==> src/rtl/knight_pkg.sv <==
`default_nettype none
// ============================================================================
// Module   : knight_pkg
// Purpose  : Shared types and constants for the Knight-side RemoteComm link.
//            Holds the RX/TX/assembly state encodings, the positive-ack
//            response byte and the default link timing.
// Revision : 1.0 - initial release
// ============================================================================
package knight_pkg;

    // Response byte the command processor returns on success
    localparam logic [7:0] POS_ACK = 8'hA5;

    // 50 MHz system clock, 19200 baud
    localparam int unsigned DEF_BAUD_DIV     = 2604;
    // Longest allowed gap between the two stop samples of one command
    localparam int unsigned DEF_BYTE_TIMEOUT = 2000000;

    typedef enum logic [1:0] {
        RX_IDLE  = 2'd0,
        RX_START = 2'd1,
        RX_DATA  = 2'd2,
        RX_STOP  = 2'd3
    } rx_state_t;

    typedef enum logic [1:0] {
        TX_IDLE  = 2'd0,
        TX_START = 2'd1,
        TX_DATA  = 2'd2,
        TX_STOP  = 2'd3
    } tx_state_t;

    typedef enum logic {
        ASM_WAIT_HI = 1'b0,
        ASM_WAIT_LO = 1'b1
    } asm_state_t;

endpackage : knight_pkg
`default_nettype wire

==> src/rtl/uart_core.sv <==
`default_nettype none
// ============================================================================
// Module   : uart_core
// Purpose  : Full-duplex 8N1 byte UART. RX and TX run independently.
// Ports    : clk, rst        - clock, asynchronous active-high reset
//            i_rx            - serial input, asynchronous, idle high
//            o_tx            - serial output, idle high
//            i_tx_data       - byte to send, captured with i_tx_start
//            i_tx_start      - request; ignored while o_tx_busy
//            o_tx_busy       - transmitter active
//            o_tx_done       - high on the last clock of the stop bit
//            o_rx_data       - last received byte
//            o_byte_vld      - one-cycle pulse, byte received with good stop
//            o_frame_err     - one-cycle pulse, byte received with bad stop
// Notes    : BAUD_DIV must be >= 16 and fit the 12-bit baud counters.
// Revision : 1.0 - initial release
// ============================================================================
module uart_core
    import knight_pkg::*;
#(
    parameter int unsigned BAUD_DIV = DEF_BAUD_DIV
) (
    input  logic       clk,
    input  logic       rst,
    input  logic       i_rx,
    output logic       o_tx,
    input  logic [7:0] i_tx_data,
    input  logic       i_tx_start,
    output logic       o_tx_busy,
    output logic       o_tx_done,
    output logic [7:0] o_rx_data,
    output logic       o_byte_vld,
    output logic       o_frame_err
);

    // Counters are loaded with N-1 and count down to zero, so an event
    // fires exactly N clocks after the load.
    localparam logic [11:0] c_bit_last  = 12'(BAUD_DIV - 1);
    localparam logic [11:0] c_half_last = 12'(BAUD_DIV / 2 - 1);

    // ------------------------------------------------------------------
    // RX path
    // ------------------------------------------------------------------
    logic        r_rx_s1, r_rx_s2, r_rx_s3;
    rx_state_t   r_rx_state, w_rx_next;
    logic [11:0] r_rx_baud;
    logic [3:0]  r_rx_bits;
    logic [7:0]  r_rx_shift;
    logic        r_byte_vld, r_frame_err;
    logic        w_rx_tick, w_rx_fall;

    // s1/s2 form the synchronizer; s3 is history for edge detection only.
    // All reset high so a reset never looks like a start bit.
    always_ff @(posedge clk or posedge rst) begin
        if (rst) begin
            r_rx_s1 <= 1'b1;
            r_rx_s2 <= 1'b1;
            r_rx_s3 <= 1'b1;
        end else begin
            r_rx_s1 <= i_rx;
            r_rx_s2 <= r_rx_s1;
            r_rx_s3 <= r_rx_s2;
        end
    end

    always_ff @(posedge clk or posedge rst) begin
        if (rst) r_rx_state <= RX_IDLE;
        else     r_rx_state <= w_rx_next;
    end

    always_comb begin
        w_rx_next = r_rx_state;
        w_rx_tick = (r_rx_baud == 12'd0);
        w_rx_fall = r_rx_s3 & ~r_rx_s2;
        case (r_rx_state)
            RX_IDLE:  if (w_rx_fall) w_rx_next = RX_START;
            // Mid-start re-sample: a high line means the edge was a glitch
            RX_START: if (w_rx_tick) w_rx_next = r_rx_s2 ? RX_IDLE : RX_DATA;
            RX_DATA:  if (w_rx_tick && (r_rx_bits == 4'd7)) w_rx_next = RX_STOP;
            RX_STOP:  if (w_rx_tick) w_rx_next = RX_IDLE;
            default:  w_rx_next = RX_IDLE;
        endcase
    end

    always_ff @(posedge clk or posedge rst) begin
        if (rst) begin
            r_rx_baud   <= 12'd0;
            r_rx_bits   <= 4'd0;
            r_rx_shift  <= 8'd0;
            r_byte_vld  <= 1'b0;
            r_frame_err <= 1'b0;
        end else begin
            r_byte_vld  <= 1'b0;
            r_frame_err <= 1'b0;
            case (r_rx_state)
                RX_IDLE: begin
                    // Preloaded so the start re-sample lands mid-bit
                    r_rx_baud <= c_half_last;
                    r_rx_bits <= 4'd0;
                end
                RX_START: begin
                    if (w_rx_tick) r_rx_baud <= c_bit_last;
                    else           r_rx_baud <= r_rx_baud - 12'd1;
                end
                RX_DATA: begin
                    if (w_rx_tick) begin
                        r_rx_baud  <= c_bit_last;
                        r_rx_shift <= {r_rx_s2, r_rx_shift[7:1]};
                        r_rx_bits  <= r_rx_bits + 4'd1;
                    end else begin
                        r_rx_baud  <= r_rx_baud - 12'd1;
                    end
                end
                RX_STOP: begin
                    if (w_rx_tick) begin
                        r_byte_vld  <= r_rx_s2;
                        r_frame_err <= ~r_rx_s2;
                    end else begin
                        r_rx_baud   <= r_rx_baud - 12'd1;
                    end
                end
                default: r_rx_baud <= c_half_last;
            endcase
        end
    end

    assign o_rx_data   = r_rx_shift;
    assign o_byte_vld  = r_byte_vld;
    assign o_frame_err = r_frame_err;

    // ------------------------------------------------------------------
    // TX path
    // ------------------------------------------------------------------
    tx_state_t   r_tx_state, w_tx_next;
    logic [11:0] r_tx_baud;
    logic [3:0]  r_tx_bits;
    logic [7:0]  r_tx_shift;
    logic        r_tx;
    logic        w_tx_tick;

    always_ff @(posedge clk or posedge rst) begin
        if (rst) r_tx_state <= TX_IDLE;
        else     r_tx_state <= w_tx_next;
    end

    always_comb begin
        w_tx_next = r_tx_state;
        w_tx_tick = (r_tx_baud == 12'd0);
        o_tx_busy = (r_tx_state != TX_IDLE);
        o_tx_done = (r_tx_state == TX_STOP) && w_tx_tick;
        case (r_tx_state)
            TX_IDLE:  if (i_tx_start) w_tx_next = TX_START;
            TX_START: if (w_tx_tick) w_tx_next = TX_DATA;
            TX_DATA:  if (w_tx_tick && (r_tx_bits == 4'd7)) w_tx_next = TX_STOP;
            TX_STOP:  if (w_tx_tick) w_tx_next = TX_IDLE;
            default:  w_tx_next = TX_IDLE;
        endcase
    end

    always_ff @(posedge clk or posedge rst) begin
        if (rst) begin
            r_tx       <= 1'b1;
            r_tx_baud  <= 12'd0;
            r_tx_bits  <= 4'd0;
            r_tx_shift <= 8'd0;
        end else begin
            case (r_tx_state)
                TX_IDLE: begin
                    r_tx <= 1'b1;
                    if (i_tx_start) begin
                        r_tx_shift <= i_tx_data;
                        r_tx       <= 1'b0;
                        r_tx_baud  <= c_bit_last;
                        r_tx_bits  <= 4'd0;
                    end
                end
                TX_START: begin
                    if (w_tx_tick) begin
                        r_tx      <= r_tx_shift[0];
                        r_tx_baud <= c_bit_last;
                    end else begin
                        r_tx_baud <= r_tx_baud - 12'd1;
                    end
                end
                TX_DATA: begin
                    if (w_tx_tick) begin
                        // Ones shift in from the top, so after the 8th bit
                        // the next value presented is the stop bit.
                        r_tx_shift <= {1'b1, r_tx_shift[7:1]};
                        r_tx       <= r_tx_shift[1];
                        r_tx_bits  <= r_tx_bits + 4'd1;
                        r_tx_baud  <= c_bit_last;
                    end else begin
                        r_tx_baud  <= r_tx_baud - 12'd1;
                    end
                end
                TX_STOP: begin
                    r_tx <= 1'b1;
                    if (!w_tx_tick) r_tx_baud <= r_tx_baud - 12'd1;
                end
                default: r_tx <= 1'b1;
            endcase
        end
    end

    assign o_tx = r_tx;

endmodule : uart_core
`default_nettype wire

==> src/rtl/cmd_uart_wrapper.sv <==
`default_nettype none
// ============================================================================
// Module   : cmd_uart_wrapper
// Purpose  : Knight-side end of the RemoteComm link. Assembles 16-bit
//            commands from two received bytes (high byte first) and
//            serializes 8-bit responses back to the remote.
// Ports    : clk, rst     - clock, asynchronous active-high reset
//            RX / TX      - serial lines, idle high
//            cmd          - assembled command {hi, lo}
//            cmd_rdy      - command valid, held until clr_cmd_rdy
//            clr_cmd_rdy  - consumer acknowledge
//            resp         - response byte, sampled with send_resp
//            send_resp    - one-cycle transmit request
//            tx_busy      - transmitter active
//            resp_sent    - pulse on the last clock of the stop bit
//            frame_err    - pulse on a received byte with a bad stop bit
// Revision : 1.0 - initial release
// ============================================================================
module cmd_uart_wrapper
    import knight_pkg::*;
#(
    parameter int unsigned BAUD_DIV     = DEF_BAUD_DIV,
    parameter int unsigned BYTE_TIMEOUT = DEF_BYTE_TIMEOUT
) (
    input  logic        clk,
    input  logic        rst,
    input  logic        RX,
    output logic        TX,
    output logic [15:0] cmd,
    output logic        cmd_rdy,
    input  logic        clr_cmd_rdy,
    input  logic [7:0]  resp,
    input  logic        send_resp,
    output logic        tx_busy,
    output logic        resp_sent,
    output logic        frame_err
);

    localparam logic [20:0] c_to_limit = 21'(BYTE_TIMEOUT);

    logic [7:0] w_rx_data;
    logic       w_byte_vld;
    logic       w_frame_err;

    uart_core #(
        .BAUD_DIV    (BAUD_DIV)
    ) u_uart (
        .clk         (clk),
        .rst         (rst),
        .i_rx        (RX),
        .o_tx        (TX),
        .i_tx_data   (resp),
        .i_tx_start  (send_resp),
        .o_tx_busy   (tx_busy),
        .o_tx_done   (resp_sent),
        .o_rx_data   (w_rx_data),
        .o_byte_vld  (w_byte_vld),
        .o_frame_err (w_frame_err)
    );

    assign frame_err = w_frame_err;

    // ------------------------------------------------------------------
    // Command assembly
    // ------------------------------------------------------------------
    asm_state_t  r_asm_state, w_asm_next;
    logic        w_latch_hi, w_cmd_set, w_timeout;
    logic [7:0]  r_hi_byte;
    logic [20:0] r_to_cnt;
    logic [15:0] r_cmd;
    logic        r_cmd_rdy;

    always_ff @(posedge clk or posedge rst) begin
        if (rst) r_asm_state <= ASM_WAIT_HI;
        else     r_asm_state <= w_asm_next;
    end

    always_comb begin
        w_asm_next = r_asm_state;
        w_latch_hi = 1'b0;
        w_cmd_set  = 1'b0;
        w_timeout  = (r_to_cnt == c_to_limit);
        case (r_asm_state)
            ASM_WAIT_HI: begin
                if (w_byte_vld) begin
                    w_latch_hi = 1'b1;
                    w_asm_next = ASM_WAIT_LO;
                end
            end
            ASM_WAIT_LO: begin
                if (w_byte_vld) begin
                    w_cmd_set  = 1'b1;
                    w_asm_next = ASM_WAIT_HI;
                end else if (w_frame_err || w_timeout) begin
                    // Resync: the stored high byte is simply abandoned
                    w_asm_next = ASM_WAIT_HI;
                end
            end
            default: w_asm_next = ASM_WAIT_HI;
        endcase
    end

    always_ff @(posedge clk or posedge rst) begin
        if (rst) begin
            r_hi_byte <= 8'd0;
            r_to_cnt  <= 21'd0;
            r_cmd     <= 16'd0;
            r_cmd_rdy <= 1'b0;
        end else begin
            if (w_latch_hi) begin
                r_hi_byte <= w_rx_data;
                r_to_cnt  <= 21'd0;
            end else if ((r_asm_state == ASM_WAIT_LO) && !w_timeout) begin
                r_to_cnt  <= r_to_cnt + 21'd1;
            end

            if (w_cmd_set) r_cmd <= {r_hi_byte, w_rx_data};

            // A new command wins over a same-cycle acknowledge
            if (w_cmd_set)                      r_cmd_rdy <= 1'b1;
            else if (w_latch_hi || clr_cmd_rdy) r_cmd_rdy <= 1'b0;
        end
    end

    assign cmd     = r_cmd;
    assign cmd_rdy = r_cmd_rdy;

endmodule : cmd_uart_wrapper
`default_nettype wire

==> config.mk <==
export PLATFORM = ihp-sg13g2
export DESIGN_NAME = cmd_uart_wrapper
export DESIGN_NICKNAME = d
export VERILOG_FILES = /design/src/rtl/knight_pkg.sv /design/src/rtl/uart_core.sv /design/src/rtl/cmd_uart_wrapper.sv
export SDC_FILE = /design/constraint.sdc
export NUM_CORES = 1
export LEC_CHECK = 0
export BUFFER_PORTS_ARGS = -buffer_cell sg13g2_buf_4
export CORE_MARGIN = 20
export CORE_UTILIZATION = 30
export DETAILED_ROUTE_END_ITERATION = 7
export GPL_TIMING_DRIVEN = 0
export PLACE_DENSITY = 0.45
export SLEW_MARGIN = 20
export SYNTH_ARGS = -nofsm -noshare
export SYNTH_HDL_FRONTEND = slang
export SYNTH_HIERARCHICAL = 1
export SYNTH_SLANG_ARGS = --single-unit
==> constraint.sdc <==
create_clock -name clk -period 1.78 [get_ports clk]
set_input_delay 0.089 -clock clk [delete_from_list [all_inputs] [get_ports clk]]
set_output_delay 0.089 -clock clk [all_outputs]
set_load 0.1 [all_outputs]
==> results of run 1 <==
[placed cells by master (no fill, tap or decap), types with 2 or more instances in the layout]
cell type	Yosys	routed
nand4_1	17	17
inv_1	26	33
and2_1	14	14
nor2b_1	3	3
xnor2_1	11	11
dfrbpq_1	105	105
buf_4	3	35
nor2_1	30	30
buf_16	0	16
a221oi_1	6	6
nor4_2	2	2
buf_1	18	60
nand3_1	29	29
or2_1	3	3
buf_8	0	2
a21o_1	9	9
a22oi_1	5	5
or4_1	7	7
nand2_1	29	29
nor4_1	8	8
nor3_2	0	3
or3_1	5	5
and4_1	4	4
nor3_1	17	14
nand3b_1	6	6
nand2b_1	12	12
a21oi_1	11	11
buf_2	2	5
o21ai_1	46	46
mux2_1	53	53
[synth_stat cells, drive strengths merged, types with 4 or more instances]
cell type / number
nor3: 17
nor2: 31
a22oi: 5
and4: 4
or4: 8
nand2: 29
nand2b: 12
nor4: 10
dfrbpq: 105
or3: 5
buf: 23
a21oi: 11
nand3b: 6
inv: 27
xnor2: 11
mux2: 53
o21ai: 46
nand3: 29
a21o: 9
a221oi: 6
and2: 14
nand4: 17
[final cells by class]
cell class / instances / area, um^2
Fill cell: 1840 / 18900
Sequential cell: 105 / 5140
Multi-Input combinational cell: 331 / 3720
Timing Repair Buffer: 79 / 836
Clock buffer: 17 / 749
Buffer: 23 / 192
Inverter: 27 / 149
Clock inverter: 7 / 38.1
[layer usage]
metal | vias to the layer above | wire [um] | GRT usage (%) | part of all wire, %
Metal5 | - | 13 | 0 | 0.083
Metal1 | 2017 | - | - | -
Metal3 | 35 | 7110 | 7.74 | 46
Metal2 | 1727 | 8280 | 11.4 | 53
Metal4 | 4 | 168 | 0 | 1.1
[critical path, cell delays in order (launching register included)]
cell      delay, ns
dfrbpq_1       0.21
nor4_2         0.21
and4_1         0.18
buf_1          0.13
buf_1          0.12
buf_2          0.14
and2_1         0.11
buf_4          0.16
[power by group]
part	internal, mW	total (mW)	switching [mW]
sequential	3.30	3.37	0.0661
clock	1.36	2.05	0.692
combinational	0.109	0.238	0.128
total	4.77	5.65	0.886
[registers in the layout, summed over array words and instances, names as in the netlist, 2 cells and up]
name,cells
r_hi_byte,8
r_to_cnt,21
u_uart/r_tx_baud,12
u_uart/r_rx_state,2
u_uart/r_rx_bits,4
u_uart/r_rx_baud,12
cmd,16
u_uart/r_tx_bits,4
u_uart/o_rx_data,8
u_uart/r_tx_shift,8
u_uart/r_tx_state,2
[through the flow]
step           hold slack [ns]  cell area [um^2]
5_1_grt                0.00817             10800
3_5_place_dp             0.185              9940
3_3_place_gp             0.184              9660
4_1_cts                 0.0103             10800
6_report                0.0194             10800
2_1_floorplan            0.140              9180
[kinds of logic (layout without fill, tap and decap cells)]
kind of cell	after synthesis	in the layout	share of synthesized area [%]
buf+inv	50	153	3.71
compound gates	77	77	8.41
mux	53	53	10.5
flops	105	105	56.0
simple gates	189	189	19.5
xor+xnor	12	12	1.90
[worst max path at each step]
stage,from,endpoint,cells past startpoint
after floorplan,u_uart/r_tx_state[0],u_uart/r_tx_baud[4],6
after global placement,rst,u_uart/r_rx_baud[0],2
after detailed placement,u_uart/r_tx_baud[0],u_uart/r_tx_shift[0],6
after CTS,u_uart/r_tx_baud[0],u_uart/r_tx_shift[0],6
after global routing,u_uart/r_tx_state[0],tx_busy,8
final,u_uart/r_tx_baud[1],resp_sent,7
[what timing repair did]
action,CTS,global route
gates resized for setup,2,4
hold buffers,1,0
endpoints found under the hold margin,1,0
gates cloned,0,0
pin swaps,1,2
setup endpoints to repair,8,12
setup buffers,1,6
==> key figures, run 1 <==
Floorplan
  • Core Box Area: 29700 um^2
  • Die height: 215 um
  • Initial Util: 30.9%
  • Tapcell Cnt: 0
  • Die Span X: 215 um
  • Ports: 34
  • Core Rows: 45
  • Die area: 46200 um^2

STA
  • Final Setup Violations: 0
  • Clock Skews: 0.00535 ns
  • Final Hold Vio Count: 0
  • Min cycle time layout: 1.66 ns
  • Post-route setup TNS: 0 ns
  • Max-fanout violation count: 1
  • Setup WS post-layout: 0.120 ns
  • Slew @ Worst Pin: 0.367 ns
  • Final worst path period share: 93.2%
  • Final Max Slew Viols: 0
  • Worst slew margin: 85.4%
  • Peak Freq: 603 MHz

Logic synthesis
  • Area leader, netlist: dfrbpq_1
  • Share of the synthesized area in the top cell type: 56.0%
  • Post-synthesis sequential area ratio: 56.0%
  • Cell variety after synth: 32
  • Mapped Cells: 486
  • Synth top area cells: dfrbpq_1, mux2_1, o21ai_1
  • Mapped Area: 9180 um^2
  • Post-synth top flop: dfrbpq_1
  • Yosys warns: 4
  • Seq cells post-synth: 105
  • Mapped Nets: 499
  • Avg Inst Size Synth: 18.9 um^2

Power
  • Leakage: 1250 nW
  • Total power: 5.65 mW
  • VDD IR max: 6.76 mV
  • Power Density: 522 nW/um^2

Clocking
  • Max H-tree Level: 4
  • Clk Latency, worst-skew pair: 0.30 ns
  • Clock buffer count from CTS: 17
  • TritonCTS clock tree: built
  • Reg clk slew, reported paths: 0.03 ns
  • Clk buf depth: 2
  • CTS Root Cell: buf_8
  • Clock sinks: 105

Placed design
  • Number of cells after detailed placement: 557
  • Gpl congestion: 0.460
  • Placement Setup Slack: -0.130 ns
  • Hpwl dp: 11.6 mm
  • # port buffers: 33

GRT
  • First-pass GRT wire length: 24.9 mm
  • Gr usage total: 4.69%
  • Vias in the first global route: 3962
  • Largest net degree at the start of global routing: 17
  • Initial antenna violation count: 0
  • Grt total ovfl: 0

Drt
  • Initial drt markers: 127
  • Vias: 3783
  • Routed len/inst: 26.4 um
  • DRC viols: 0
  • Drt via density: 6.42
  • DR pass1 iterations: 4
  • Post-route ant nets: 0
  • Post-Route WL: 15.6 mm

Worst setup path
  • Startpoint Class: flip-flop
  • Critical path arrival: 1.57 ns
  • Worst Reg2Reg Path Length in Cells: 9
  • Worst R2R End: u_uart/r_tx_shift[0]
  • Maximum fanout along the worst path: 8
  • Worst Path Required: 1.69 ns
  • CP Capture Type: output pin
  • Critical R2R Launch: u_uart/r_tx_state[1]
  • CP Class: flip-flop to output pin
  • R2R Setup Slk: 0.16 ns

Final layout
  • Share of layout cells above drive strength 1: 11.2%
  • Ant diodes: 0
  • Nets@finish: 597
  • Final Core Density: 36.4%
  • Cell Count, Final, Fillers Out: 589
  • Area growth syn-to-layout: 17.9%

Status
  • Failing checks: max-fanout violations
  • Status: finished with violations

Hold path
  • Hold crit path type: primary input to flip-flop
  • Hold Path Origin: clr_cmd_rdy
  • Hold Crit Endpoint: cmd_rdy
  • Hold Path Cell Cnt: 3

Run
  • Maxcap violations: 0
Note: power is estimated with default switching activity, not from simulation.
==> run 2, diff against run 1 <==
--- a/config.mk
+++ b/config.mk
@@ -10,7 +10,7 @@
 export CORE_UTILIZATION = 30
 export DETAILED_ROUTE_END_ITERATION = 7
 export GPL_TIMING_DRIVEN = 0
-export PLACE_DENSITY = 0.45
+export PLACE_DENSITY = 0.47
 export SLEW_MARGIN = 20
 export SYNTH_ARGS = -nofsm -noshare
 export SYNTH_HDL_FRONTEND = slang
==> constraint.sdc (replaced) <==
create_clock -name clk -period 1.4 [get_ports clk]
set_input_delay 0.07 -clock clk [delete_from_list [all_inputs] [get_ports clk]]
set_output_delay 0.07 -clock clk [all_outputs]
set_load 0.1 [all_outputs]
==> key figures, run 2 (synthesis gave the netlist of run 1 again) <==
Placed design
  • Gpl congestion: 0.467 (+1.4%)
  • Hpwl dp: 11.4 mm (-1.2%)
  • # port buffers: 33 (unchanged)

Power
  • Leakage: 1240 nW (-0.99%)
  • Combinational share of power: 4.4% (+0.2 points)
  • Int Power: 6.07 mW (+27%)
  • Share of total power in the clock network: 36.3% (about the same)
  • VDD IR max: 5.29 mV (-22%)
  • Power Density: 659 nW/um^2 (+26%)
  • Switching portion of total power: 16.2% (+0.48 points)
  • Share of power burned in registers: 59.3% (-0.2 points)
  • Switching power: 1.17 mW (+32%)
  • Total power: 7.24 mW (+28%)

Worst setup path
  • Most frequent cell on the critical path: buf_4
  • Critical R2R Launch: u_uart/r_tx_baud[2]
  • Critical Path, Cell by Cell: nor4_2 -> buf_2 -> nand4_1 -> o21ai_1 -> buf_4 -> buf_4 -> mux2_1
  • R2R Setup Slk: 0.09 ns (-0.07 ns)
  • Worst Path Required: 1.58 ns (-0.11 ns)
  • Worst R2R End: u_uart/r_tx_shift[7]
  • CP Class: flip-flop to flip-flop
  • Startpoint Class: flip-flop
  • CP Capture Type: flip-flop
  • Stages on worst setup path: 7 (unchanged)
  • Count of buffer and inverter cells on the critical path: 3 (-1)
  • Maximum fanout along the worst path: 8 (unchanged)
  • Worst Reg2Reg Path Length in Cells: 7 (-2)
  • Slowest cell on crit path: dfrbpq_2
  • CP max stage delay: 0.20 ns (about the same)
  • CP delay by family, top: buffers and inverters
  • Critical path arrival: 1.49 ns (-0.08 ns)

Drt
  • Post-route ant nets: 0 (unchanged)
  • Drt via density: 6.37 (-0.89%)
  • Vias: 3781 (-0.053%)
  • Routed len/inst: 26.8 um (+1.5%)
  • DR pass1 iterations: 4 (unchanged)
  • Post-Route WL: 15.9 mm (+2.4%)
  • Initial drt markers: 120 (-5.5%)
  • DRC viols: 0 (unchanged)

Floorplan
  • Tapcell Cnt: 0 (unchanged)
  • Die Span X: 215 um (unchanged)
  • Initial Util: 30.9% (unchanged)
  • Die area: 46200 um^2 (unchanged)
  • Die height: 215 um (unchanged)
  • Core Rows: 45 (unchanged)
  • Core Box Area: 29700 um^2 (unchanged)
  • Ports: 34 (unchanged)

Clocking
  • Clk buf depth: 2 (unchanged)
  • Clock buffer count from CTS: 17 (unchanged)
  • Reg clk slew, reported paths: 0.03 ns (about the same)
  • Clock sinks: 105 (unchanged)
  • CTS Root Cell: buf_8
  • TritonCTS clock tree: built
  • Max H-tree Level: 4 (unchanged)
  • Clk Latency, worst-skew pair: 0.30 ns (about the same)

STA
  • Min cycle time layout: 1.31 ns
  • Final Setup Violations: 0 (unchanged)
  • Slew @ Worst Pin: 0.261 ns (-0.106 ns)
  • Final Hold Vio Count: 0 (unchanged)
  • Final worst path period share: 93.6%
  • Peak Freq: 763 MHz
  • Post-route setup TNS: 0 ns (unchanged)
  • Final Max Slew Viols: 0 (unchanged)
  • Worst slew margin: 89.6% (+4.2 points)
  • Max-fanout violation count: 1 (unchanged)
  • Clock Skews: 0.00482 ns (-0.000529 ns)
  • RSZ-0062 raised after global routing: false

Status
  • Failing checks: max-fanout violations
  • Status: finished with violations

GRT
  • Vias in the first global route: 4062 (+2.5%)
  • Gr usage total: 4.79% (+0.096 points)
  • Initial antenna violation count: 0 (unchanged)
  • Largest net degree at the start of global routing: 17 (unchanged)
  • Grt total ovfl: 0 (unchanged)
  • First-pass GRT wire length: 25.7 mm (+2.9%)

Hold path
  • Hold Crit Endpoint: u_uart/r_tx_shift[7]
  • Hold Path Cell Cnt: 3 (unchanged)
  • Hold Path Origin: resp[7]
  • Hold crit path type: primary input to flip-flop

Final layout
  • Most frequent cells in the layout: dfrbpq_1, buf_1, mux2_1
  • Max FFs per register: 21 (unchanged)
  • Ant diodes: 0 (unchanged)
  • Commonest non-fill, non-tap cell in the layout: dfrbpq_1
  • Nets@finish: 602 (+0.84%)
  • Area growth syn-to-layout: 19.6%
  • Reg with most FFs: r_to_cnt
  • Share of layout cells above drive strength 1: 14.8% (+3.6 points)

Run
  • Maxcap violations: 0 (unchanged)
[run 2: cell count changes in the layout (fill, tap and decap cells not counted), moves of 2 or more]
cell | before | now
nor3_1 | 14 | 11
nor2_1 | 30 | 26
dlygate4sd3_1 | 1 | 3
dfrbpq_2 | 0 | 3
dfrbpq_1 | 105 | 102
buf_4 | 35 | 39
buf_1 | 60 | 53
buf_2 | 5 | 10
nor2_2 | 1 | 5
nor3_2 | 3 | 6
[run 2: worst max path at each step]
stage,to,slack (ns),from
global route,u_uart/r_tx_shift[0],0.001,u_uart/r_tx_state[1]
floorplan,resp_sent,0.02,u_uart/r_tx_baud[0]
finish,u_uart/r_tx_shift[7],0.09,u_uart/r_tx_baud[2]
CTS,u_uart/r_tx_shift[0],0.01,u_uart/r_tx_state[1]
detailed placement,u_uart/r_tx_shift[2],-0.49,u_uart/r_tx_baud[0]
global placement,u_uart/r_tx_baud[10],-0.43,rst
[run 2: final cells by class]
type	instances	area [um^2]
fill	1851	18700
clock buffer	17	749
clock inverter	7	38.1
inverter	27	149
multi-input combinational	331	3760
sequential	105	5150
timing repair buffer	86	958
buffer	21	180
[run 2: per-layer routing]
| layer | vias to the layer above | global-route usage, % | wire length, um |
|---|---|---|---|
| Metal1 | 2018 | - | - |
| Metal2 | 1722 | 11.6 | 8550 |
| Metal3 | 41 | 7.91 | 7240 |
| Metal4 | 0 | 0 | 159 |
| Metal5 | - | 0 | 0 |
[run 2: repair_timing]
action | in CTS | in global routing
setup endpoints to repair | 44 | 29
pin swaps | 5 | 4
hold buffers | 3 | 0
resized for setup | 23 | 11
endpoints found under the hold margin | 3 | 0
setup buffers | 7 | 5
[run 2: stage by stage]
stage	utilization, %	area [um^2]	hold WS [ns]	setup slack, ns	instances
2_1_floorplan	-	9190	0.121	0.0186	486
3_3_place_gp	32.5	9670	0.186	-0.427	519
3_5_place_dp	33.4	9940	0.189	-0.493	557
4_1_cts	36.7	10900	0.0158	0.0105	590
5_1_grt	37.0	11000	0.0252	0.00134	594
6_report	37.0	11000	0.0454	0.0899	594
[run 2: power groups by stage]
| stage | registers [mW] | clock network [mW] | logic, mW |
|---|---|---|---|
| 2_1_floorplan | 4.29 | 0 | 0.220 |
| 3_3_place_gp | 4.31 | 0 | 0.285 |
| 3_5_place_dp | 4.31 | 0 | 0.305 |
| 4_1_cts | 4.29 | 2.69 | 0.323 |
| 5_1_grt | 4.30 | 2.80 | 0.363 |
| 6_report | 4.29 | 2.63 | 0.322 |
[run 2: worst register-to-register path: stages (launching register included)]
cell	delay, ns
dfrbpq_2	0.20
nor4_2	0.17
buf_2	0.13
nand4_1	0.14
o21ai_1	0.13
buf_4	0.13
buf_4	0.12
mux2_1	0.17
==> run 3, diff against run 2 <==
--- a/config.mk
+++ b/config.mk
@@ -5,7 +5,8 @@
 export SDC_FILE = /design/constraint.sdc
 export NUM_CORES = 1
 export LEC_CHECK = 0
-export BUFFER_PORTS_ARGS = -buffer_cell sg13g2_buf_4
+export BUFFER_PORTS_ARGS = -buffer_cell sg13g2_buf_2
+export CORE_ASPECT_RATIO = 0.75
 export CORE_MARGIN = 20
 export CORE_UTILIZATION = 30
 export DETAILED_ROUTE_END_ITERATION = 7
==> key figures, run 3 (synthesis gave the netlist of run 1 again) <==
Worst setup path
  • R2R Setup Slk: 0.09 ns (about the same)
  • Maximum fanout along the worst path: 8 (unchanged)
  • Critical path launch point: u_uart/r_tx_baud[3]
  • Critical R2R Launch: u_uart/r_tx_state[0]
  • Critical path arrival: 1.28 ns (-0.21 ns)
  • Worst Path Required: 1.33 ns (-0.25 ns)
  • Startpoint Class: flip-flop
  • CP Class: flip-flop to output pin
  • CP Capture Type: output pin

Placed design
  • Hpwl dp: 12.1 mm (+5.6%)
  • Number of cells after detailed placement: 557 (unchanged)
  • Gpl congestion: 0.456 (-2.2%)
  • Placed inst area: 9760 um^2 (-1.8%)
  • # port buffers: 33 (unchanged)

GRT
  • Initial antenna violation count: 0 (unchanged)
  • Largest net degree at the start of global routing: 17 (unchanged)
  • Vias in the first global route: 4188 (+3.1%)
  • Gr usage total: 4.90% (+0.12 points)
  • Grt total ovfl: 0 (unchanged)
  • First-pass GRT wire length: 26.7 mm (+3.9%)

Final layout
  • Reg with most FFs: r_to_cnt
  • Ant diodes: 0 (unchanged)
  • Max FFs per register: 21 (unchanged)
  • Cell Count, Final, Fillers Out: 600 (+1.0%)
  • Nets@finish: 608 (+1.0%)
  • Commonest non-fill, non-tap cell in the layout: dfrbpq_1
  • Final Core Density: 36.7% (-0.24 points)
  • Most frequent cells in the layout: dfrbpq_1, buf_1, mux2_1
  • Fillers: 1885 (+1.8%)
  • Area of the multi-input gates: 3750 um^2 (-0.24%)
  • Share of layout cells above drive strength 1: 15.2% (+0.35 points)
  • Area growth syn-to-layout: 18.8%
  • Design area: 10900 um^2 (-0.64%)
  • Register area: 5150 um^2 (about the same)

Floorplan
  • Tapcell Cnt: 0 (unchanged)
  • Die height: 192 um (-11%)
  • Ports: 34 (unchanged)
  • Die area: 46400 um^2 (+0.32%)
  • Core Rows: 39 (-13%)
  • Core Box Area: 29700 um^2 (unchanged)
  • Initial Util: 30.9% (unchanged)
  • Die Span X: 242 um (+13%)

Power
  • Leakage: 1230 nW (-0.21%)
  • Power Density: 661 nW/um^2 (+0.21%)
  • VDD IR max: 12.9 mV (+140%)

Run
  • Maxcap violations: 0 (unchanged)

STA
  • Slew @ Worst Pin: 0.326 ns (+0.0646 ns)
  • Worst slew margin: 87.0% (-2.6 points)
  • Post-route setup TNS: 0 ns (unchanged)
  • Final Setup Violations: 0 (unchanged)
  • Max-fanout violation count: 1 (unchanged)
  • RSZ-0062 raised after global routing: true
  • Min cycle time layout: 1.35 ns (+0.0354 ns)
  • Final worst path period share: 96.1% (+2.5 points)
  • Peak Freq: 743 MHz (-2.6%)
  • Final Max Slew Viols: 0 (unchanged)
  • Clock Skews: 0.00372 ns (-0.00110 ns)
  • Final Hold Vio Count: 0 (unchanged)

Drt
  • Vias: 3848 (+1.8%)
  • Post-route ant nets: 0 (unchanged)
  • Routed len/inst: 27.7 um (+3.0%)
  • Drt via density: 6.41 (+0.75%)
  • Initial drt markers: 192 (+60%)
  • DRC viols: 0 (unchanged)
  • DR pass1 iterations: 4 (unchanged)
  • Post-Route WL: 16.6 mm (+4.1%)

Clocking
  • Clock buffer count from CTS: 17 (unchanged)
  • Max H-tree Level: 4 (unchanged)
  • Clock sinks: 105 (unchanged)
  • Clk buf depth: 2 (unchanged)
  • CTS Root Cell: buf_8
  • TritonCTS clock tree: built
  • Reg clk slew, reported paths: 0.03 ns (about the same)
  • Clk Latency, worst-skew pair: 0.30 ns (about the same)

Status
  • Status: finished with violations
  • Failing checks: max-fanout violations

Hold path
  • Hold crit path type: primary input to flip-flop
  • Hold Path Origin: resp[7]
## run 3: cell count changes in the layout (fill, tap and decap cells not counted), moves of 2 or more
cell      change
buf_4        -34
buf_2        +33
buf_1         +4
buf_8         +3
dfrbpq_1      -2
dfrbpq_2      +2
## run 3: final timing paths
path | end | depth (start not counted)
max | resp_sent | 6
min in group asynchronous | r_to_cnt[4] | 3
max reg2reg | u_uart/r_tx_baud[3] | 8
min reg2reg | u_uart/r_rx_s2 | 0
min | u_uart/r_tx_shift[7] | 3
max in group asynchronous | r_hi_byte[6] | 5
## run 3: cell type report
type / count / share of cell area, %
clock buffer: 17 / 6.87
clock inverter: 7 / 0.349
timing repair buffer: 92 / 8.03
inverter: 27 / 1.36
buffer: 21 / 1.80
sequential: 105 / 47.2
multi-input combinational: 331 / 34.4
## run 3: worst max-delay path, cell delays in order, from the launching register on
cell,delay (ns)
dfrbpq_2,0.20
nor4_2,0.16
and4_2,0.24
buf_8,0.09
buf_16,0.07
and2_1,0.10
buf_8,0.11
## run 3: per-layer routing
layer / track usage, % / wire length [um]
Metal5: 0 / 0
Metal4: 0 / 116
Metal3: 8.81 / 8180
Metal2: 11.0 / 8300
## run 3: per-stage QoR
| step | setup slack (ns) | hold slack, ns | total power, mW |
|---|---|---|---|
| after floorplan | 0.0186 | 0.121 | 4.51 |
| after global placement | -0.433 | 0.186 | 4.59 |
| after detailed placement | -0.537 | 0.187 | 4.61 |
| after CTS | -0.0507 | 0.00487 | 7.26 |
| after global routing | -0.0146 | 0.00748 | 7.43 |
| final | 0.0545 | 0.0288 | 7.21 |
## run 3: power by group
part	internal, mW	switching (mW)	total [mW]
clock network	1.72	0.881	2.61
logic	0.143	0.174	0.317
registers	4.20	0.0893	4.29
## run 3: repair_timing
item / CTS / global route
hold endpoints to repair: 2 / 0
pin swaps: 5 / 7
cloned: 0 / 0
hold buffers: 2 / 0
setup buffers: 10 / 9
setup endpoints to repair: 49 / 41
gates resized for setup: 25 / 17
